File: config.mk
export PLATFORM = asap7
export DESIGN_NAME = progmem_loader
export DESIGN_NICKNAME = d
export VERILOG_FILES = /design/src/rtl/riscv_pkg.sv /design/src/rtl/progmem_loader_byte_packer.sv /design/src/rtl/progmem_loader.sv
export SDC_FILE = /design/constraint.sdc
export NUM_CORES = 1
export LEC_CHECK = 0
export BUFFER_PORTS_ARGS = -buffer_cell BUFx2_ASAP7_75t_R
export CAP_MARGIN = 20
export CORE_MARGIN = 1.2
export CORE_UTILIZATION = 44
export CORNER = TC
export DETAILED_ROUTE_END_ITERATION = 8
export PLACE_DENSITY = 0.78
export REMOVE_ABC_BUFFERS = 1
export SYNTH_ARGS = -nofsm -noshare
export SYNTH_HDL_FRONTEND = slang
export SYNTH_SLANG_ARGS = --single-unit
File: constraint.sdc
# times in ps, capacitances in fF
create_clock -name clk -period 220 [get_ports clk]
set_input_delay 44 -clock clk [delete_from_list [all_inputs] [get_ports clk]]
set_output_delay 44 -clock clk [all_outputs]
set_load 10 [all_outputs]
File: src/rtl/riscv_pkg.sv
// Shared definitions for the program-memory boot loader and its byte packer.
package riscv_pkg;

  localparam int unsigned WORD_W         = 32;
  localparam int unsigned BYTES_PER_WORD = 4;
  localparam int unsigned PMEM_DEPTH     = 32;
  localparam int unsigned LANE_IDX_W     = $clog2(BYTES_PER_WORD);

  typedef enum logic [1:0] {
    IDLE = 2'd0,
    LOAD = 2'd1,
    DONE = 2'd2,
    RUN  = 2'd3
  } loader_state_e;

endpackage

File: src/rtl/progmem_loader_byte_packer.sv
// Packs accepted stream bytes little-endian into one word and flags the
// handshake that completes it.
module byte_packer
  import riscv_pkg::*;
(
  input  logic              clk,
  input  logic              rst,
  input  logic              clr_i,
  input  logic              hs_i,
  input  logic [7:0]        byte_i,
  output logic [WORD_W-1:0] word_o,
  output logic              word_done_o
);

  logic [BYTES_PER_WORD-1:0][7:0] lane_q, lane_d;
  logic [LANE_IDX_W-1:0]          idx_q, idx_d;

  always_comb begin
    lane_d = lane_q;
    idx_d  = idx_q;
    if (clr_i) begin
      lane_d = '0;
      idx_d  = '0;
    end else if (hs_i) begin
      lane_d[idx_q] = byte_i;
      idx_d         = idx_q + LANE_IDX_W'(1);
    end
  end

  always_ff @(posedge clk) begin
    if (rst) begin
      lane_q <= '0;
      idx_q  <= '0;
    end else begin
      lane_q <= lane_d;
      idx_q  <= idx_d;
    end
  end

  // The completed word sits in lane_q for the cycle after its last byte,
  // which is exactly the cycle the memory write is issued.
  assign word_o      = lane_q;
  assign word_done_o = hs_i && (idx_q == LANE_IDX_W'(BYTES_PER_WORD - 1));

endmodule

File: src/rtl/progmem_loader.sv
// Boot loader: streams bytes into program memory word by word, then hands the
// memory port to the core fetch stage and releases the core.
module progmem_loader
  import riscv_pkg::*;
#(
  parameter int unsigned DEPTH  = PMEM_DEPTH,
  parameter int unsigned ADDR_W = $clog2(DEPTH)
) (
  input  logic              clk,
  input  logic              rst,
  input  logic              start,
  input  logic [ADDR_W:0]   word_count,
  input  logic              s_valid,
  input  logic [7:0]        s_data,
  output logic              s_ready,
  output logic              core_run,
  input  logic              core_rd_en,
  input  logic [ADDR_W-1:0] core_addr,
  output logic [WORD_W-1:0] core_rdata,
  output logic              core_gnt,
  output logic              mem_en,
  output logic              mem_we,
  output logic [ADDR_W-1:0] mem_addr,
  output logic [WORD_W-1:0] mem_wdata,
  input  logic [WORD_W-1:0] mem_rdata,
  output logic              busy,
  output logic              done,
  output logic              err
);

  localparam logic [ADDR_W:0] DEPTH_CNT = (ADDR_W + 1)'(DEPTH);

  loader_state_e     state_q, state_d;
  logic [ADDR_W:0]   words_left_q, words_left_d;
  logic [ADDR_W-1:0] word_addr_q, word_addr_d;
  logic              wr_q, wr_d;
  logic              err_q, err_d;

  logic              start_ok;
  logic              load_begin;
  logic              hs;
  logic              pk_done;
  logic [WORD_W-1:0] pk_word;

  assign start_ok   = start && (word_count != '0) && (word_count <= DEPTH_CNT);
  assign load_begin = start_ok && ((state_q == IDLE) || (state_q == RUN));
  assign hs         = s_valid && s_ready;

  byte_packer u_packer (
    .clk         (clk),
    .rst         (rst),
    .clr_i       (load_begin),
    .hs_i        (hs),
    .byte_i      (s_data),
    .word_o      (pk_word),
    .word_done_o (pk_done)
  );

  always_comb begin
    state_d      = state_q;
    words_left_d = words_left_q;
    word_addr_d  = word_addr_q;
    wr_d         = 1'b0;
    err_d        = 1'b0;

    // Counters advance at the end of each write cycle; a new start below
    // overrides them, and a write is never pending in IDLE or RUN.
    if (wr_q) begin
      word_addr_d  = word_addr_q + ADDR_W'(1);
      words_left_d = words_left_q - (ADDR_W + 1)'(1);
    end

    unique case (state_q)
      IDLE, RUN: begin
        if (start) begin
          if (start_ok) begin
            state_d      = LOAD;
            words_left_d = word_count;
            word_addr_d  = '0;
          end else begin
            err_d = 1'b1;
          end
        end
      end
      LOAD: begin
        if (pk_done) begin
          wr_d = 1'b1;
          if (words_left_q == (ADDR_W + 1)'(1)) state_d = DONE;
        end
      end
      DONE:    state_d = RUN;
      default: state_d = IDLE;
    endcase
  end

  always_ff @(posedge clk) begin
    if (rst) begin
      state_q      <= IDLE;
      words_left_q <= '0;
      word_addr_q  <= '0;
      wr_q         <= 1'b0;
      err_q        <= 1'b0;
    end else begin
      state_q      <= state_d;
      words_left_q <= words_left_d;
      word_addr_q  <= word_addr_d;
      wr_q         <= wr_d;
      err_q        <= err_d;
    end
  end

  always_comb begin
    mem_en    = 1'b0;
    mem_we    = 1'b0;
    mem_addr  = '0;
    mem_wdata = '0;
    if (wr_q) begin
      mem_en    = 1'b1;
      mem_we    = 1'b1;
      mem_addr  = word_addr_q;
      mem_wdata = pk_word;
    end else if (state_q == RUN) begin
      mem_en   = core_rd_en;
      mem_addr = core_addr;
    end
  end

  assign s_ready    = (state_q == LOAD);
  assign core_run   = (state_q == RUN);
  assign core_gnt   = (state_q == RUN);
  assign busy       = (state_q == LOAD) || (state_q == DONE);
  assign done       = (state_q == DONE);
  assign err        = err_q;
  assign core_rdata = mem_rdata;

endmodule

* Word-level counts from Yosys, hierarchy flattened
Cells that the tools add are included.
Storage, ports and cells: register bits 49, input bits 56, logic and storage cells 67
Operators by class: add/subtract/negate cells 3, order comparisons 3, eq/ne operators 9, muxes and demuxes 24, bitwise gates (word level) 3, reductions and logical operators 15
Operators by type and width (count):
- bitwise mux 32 bit | 1
- two-way mux 32 bit | 1
- two-way mux 5 bit | 6
- two-way mux 6 bit | 4
- demux 8 bit (select 2 bit) | 1
- two-way mux 2 bit | 4
- two-way mux 8 bit | 1
- == test 2 bit (second input constant) | 3
- == test 6 x 1 -> 1 bit (second input constant) | 1
- less-or-equal comparator 6 bit (second input constant) | 1
- logical AND 1 bit | 6
- one-hot mux 2 bit (3 select lines) | 1
- nonzero test 6 bit | 1
- OR reduction 2 bit | 3
- subtractor 6 x 1 -> 6 bit (second input constant) | 1
- adder 5 x 1 -> 5 bit (second input constant) | 1
- two-way mux 1 bit | 5
- inequality test 2 x 1 -> 1 bit (second input constant) | 2
- inequality test 2 bit (second input constant) | 2
- AND reduction 4 bit | 1
- less-than comparator 2 x 3 -> 1 bit (second input constant) | 1
- NOT 1 bit | 3
- OR reduction 3 bit | 1
- adder 2 x 1 -> 2 bit (second input constant) | 1
- other kinds (4) | 5

* Logic depth before layout (Yosys ltp)
depth in word-level cells 6, mapped depth 6, mapped depth without buffers 4

* Cells and area by module
From an unflattened synthesis, not the netlist that was laid out.
Second synthesis, totals: cell total of the unflattened synthesis 330, area, all modules 40.474 um^2
Modules (own cells, without submodules):
- byte_packer | times used 1, cells an instance 155, area each 21.418 um^2, seq. area each 9.914 um^2
- progmem_loader | times used 1, cells an instance 175, area each 19.056 um^2, seq. area each 4.374 um^2

* Worst setup path after synthesis
OpenSTA, ideal clock, no wires.
path type reg2out, from register state_q[0], to output port mem_addr[0], data arrival time 230.3 ps, data required time 176.0 ps, slack -54.3 ps, cell stages (with the launch flop) 5, buffers on the path 1, path through DFFHQNx1 BUFx6f NOR2x1 AND3x1 AO21x1
On the way: cells in the longest elaborated chain, start to end 3
Ends and longest elaborated chain:
- start: declaration | RTL line progmem_loader.sv:33 | loader_state_e state_q, state_d;
- start signal: assignment | RTL line progmem_loader.sv:104 | state_q <= state_d;
- == test 2 bit
- named net core_gnt | RTL line progmem_loader.sv:20 | output logic core_gnt,
- two-way mux 5 bit | RTL line progmem_loader.sv:122 | end else if (state_q == RUN) begin
- two-way mux 5 bit | RTL line progmem_loader.sv:117 | if (wr_q) begin
- end: declaration | RTL line progmem_loader.sv:23 | output logic [ADDR_W-1:0] mem_addr,
The timed path passes the listed nets, and every way through them passes these cells.

* Worst setup path in the final report
from register wr_q, to output port mem_addr[1]
On the way: cells in the longest elaborated chain, start to end 1
Ends and longest elaborated chain:
- start: declaration | RTL line progmem_loader.sv:36 | logic wr_q, wr_d;
- start signal: assignment | RTL line progmem_loader.sv:107 | wr_q <= wr_d;
- two-way mux 5 bit | RTL line progmem_loader.sv:117
Every way passes these cells.

==> flow_summary.yaml <==
routing:
  drtPass1Iterations: 3
  finalWirelength_microns: 918
  wl_m2_microns: 361
  drc: 0
  wl_m3_microns: 358
  drt_iter0_drc: 52
  drt-vias-per-instance: 6.61
  avgRoutedWirePerCell_microns: 2.12
  wl_m4_microns: 120
  final_antenna_net_count: 0
  vias: 2862
global_routing:
  gr-total-overflow: 0
  grt_max_degree: 19
  gr-usage-all-layers_pct: 8.06
  grt_pass1_vias: 2751
  grt_pass1_wl_microns: 1400
final_layout:
  n_antenna_cell: 0
  stdcell_count: 433
  seq_area_sq_um: 14.3
  fin_nets: 422
  syn2layout_area_growth_pct: 40.6
  multi_input_area_sq_um: 20.4
  drive_gt1_share_pct: 60.2
  final_area_sq_um: 53.3
  fillers: 371
placement:
  port_buffers: 68
  hpwl_microns: 635
  dp.cells: 398
  dpl_cell_area_sq_um: 42.9
  gp_congestion: 0.527
  place_ws_ps: -34.6
die:
  die_w_microns: 11.7
  design.die.area_sq_um: 136
  die_y_microns: 11.7
  start_util_pct: 46.1
  io_pins: 133
  rows: 33
  core-area_sq_um: 82.3
hold_path:
  hp-class: "input pin to register"
synth:
  yosys_warnings: 1
  yosysSeqAreaShare_pct: 37.7
  synth_seq_cells: 49
  synth_area_sq_um: 37.9
  synth_cells: 295
  synth.distinct_cells: 28
  syn_area_per_cell_sq_um: 0.128
critical_path:
  path_class: "register to output port"
  end_kind: "output port"
  critPathRequiredTime_ps: 176
  critPathLaunchType: "register"
  worstPathMaxFanout: 6
  arrival_ps: 240
sta:
  skew_ps: 6.00
  final-max-slew-violation-count: 0
  final.period_utilization_pct: 129
  finalWorstPathRequiredPeriod_ps: 284
  postLayoutSetupSlackWorst_ps: -63.8
  relSlewSlack_pct: 74.3
  setup_viol: 92
  fmax_mhz: 3520
  fin_setup_tns_ps: -4653
  rsz0062_at_grt: "yes"
  final-hold-violation-count: 0
  worst_slew_pin_slew_ps: 82.2
power:
  leakage_nw: 66.9
  power_density_nw_per_um2: 9130
  ir_worst_vdd_v: 0.00383
clock_network:
  cts.sinks: 49
  clkTransAtPathRegs_ps: 45
  numCtsBuffers: 5
  clock-root-buffer: "BUFx2"
  htreeDepth: 2
  clockBufferDepth: 2
  clock_latency_ps: 58
  cts_tree: "done"
run:
  cap_violations: 0
status:
  status: "complete, but fails checks"
  violations: "setup timing"
sequential cells by signal (all words and copies together) (netlist names):
register,flops
u_packer.word_o,32
words_left_q,6
word_addr_q,5
state_q,2
u_packer.idx_q,2
err,1
wr_q,1
area by class of cell:
cell class / instances / area share [%]
Clock buffer: 7 / 1.20
Clock inverter: 1 / 0.219
Inverter: 17 / 1.53
Multi-Input combinational cell: 175 / 38.2
Sequential cell: 49 / 26.8
Tap cell: 66 / 3.61
Timing Repair Buffer: 118 / 28.4
power by group:
group | switching (mW) | total [mW] | internal (mW)
logic | 0.0337 | 0.0728 | 0.0391
clock network | 0.0890 | 0.139 | 0.0501
registers | 0.00572 | 0.274 | 0.269
total | 0.128 | 0.486 | 0.358
Yosys cell counts (all sizes together):
cell    instances  share of area [%]
OA21            1               0.27
NAND2          39                9.2
XOR2            3                1.3
AND2            6                1.5
AND3           13                4.0
OR4             3               0.81
OA211          33                 10
NOR2           34                7.8
AO31            4                2.5
AND5            1               0.31
BUF            54                 12
OR5             6                1.8
OR3             1               0.23
AND4            7                1.9
OR2             2               0.46
AO21           13                3.0
AOI21           5                1.5
XNOR2           4                1.7
INV            17                2.0
DFFHQN         49                 38
critical path, cell delays in order (launching register included):
cell and delay, ps:
DFFHQNx2 71, BUFx6f 26, BUFx12f 20, AND3x1 15, AO21x1 25, BUFx6f 24
layer usage:
layer | GRT usage (%) | up-vias | part of all wire [%]
M1 | - | 1103 | -
M2 | 18.3 | 1472 | 39
M3 | 12.9 | 183 | 39
M4 | 4.80 | 76 | 13
M5 | 2.15 | 28 | 5.2
M6 | 3.00 | 0 | 3.2
M7 | 0 | - | 0
cell usage in the layout (no fill, tap or decap), types with 2 or more instances in the layout:
| cell type | synthesis | final |
|---|---|---|
| AND2x4 | 1 | 5 |
| AND3x1 | 7 | 7 |
| AND3x2 | 3 | 3 |
| AND3x4 | 3 | 3 |
| AND4x1 | 7 | 7 |
| AO21x1 | 13 | 13 |
| AO31x2 | 4 | 4 |
| AOI21x1 | 5 | 5 |
| BUFx12f | 1 | 7 |
| BUFx2 | 42 | 30 |
| BUFx3 | 8 | 20 |
| BUFx6f | 3 | 67 |
| DFFHQNx1 | 49 | 48 |
| INVx1 | 16 | 13 |
| INVx2 | 1 | 3 |
| NAND2x1 | 38 | 37 |
| NAND2x2 | 1 | 2 |
| NOR2x1 | 34 | 5 |
| NOR2x2 | 0 | 29 |
| OA211x2 | 33 | 33 |
| OR2x2 | 2 | 2 |
| OR4x1 | 3 | 3 |
| OR5x1 | 6 | 6 |
| XNOR2x2 | 4 | 4 |
| XOR2x2 | 3 | 3 |
through the flow:
step | hold slack (ps) | total power [mW] | util (%)
finish | 7.99 | 0.486 | 64.8
global route | 5.55 | 0.495 | 64.8
CTS | 6.38 | 0.485 | 63.1
detailed placement | 74.0 | 0.342 | 52.1
global placement | 72.6 | 0.341 | 52.1
floorplan | 38.7 | 0.319 | -
worst paths after layout:
path / startpoint / endpoint / slack, ps / depth (start not counted)
worst max-delay path: wr_q / mem_addr[1] / -64 / 5
worst min-delay path: word_count[2] / words_left_q[2] / 8 / 3
worst max register to register: state_q[0] / u_packer.word_o[27] / -57 / 7
worst min register to register: u_packer.idx_q[1] / u_packer.idx_q[1] / 72 / 2
timing repair:
| action | 4_1_cts | 5_1_grt |
|---|---|---|
| hold buffers | 0 | 0 |
| setup endpoints to repair | 91 | 93 |
| gates cloned | 5 | 1 |
| gates resized for setup | 183 | 26 |
| setup buffers | 22 | 4 |
| pin swaps | 32 | 16 |
logic make-up (layout without fill, tap and decap cells):
group           Yosys count  after routing  share of synthesized area, %
simple gates            112            112                          28.1
flops                    49             49                          37.7
compound gates           56             56                          17.4
buf+inv                  71            143                          13.8
xor+xnor                  7              7                          2.96
Note: power is estimated with default switching activity, not from simulation.
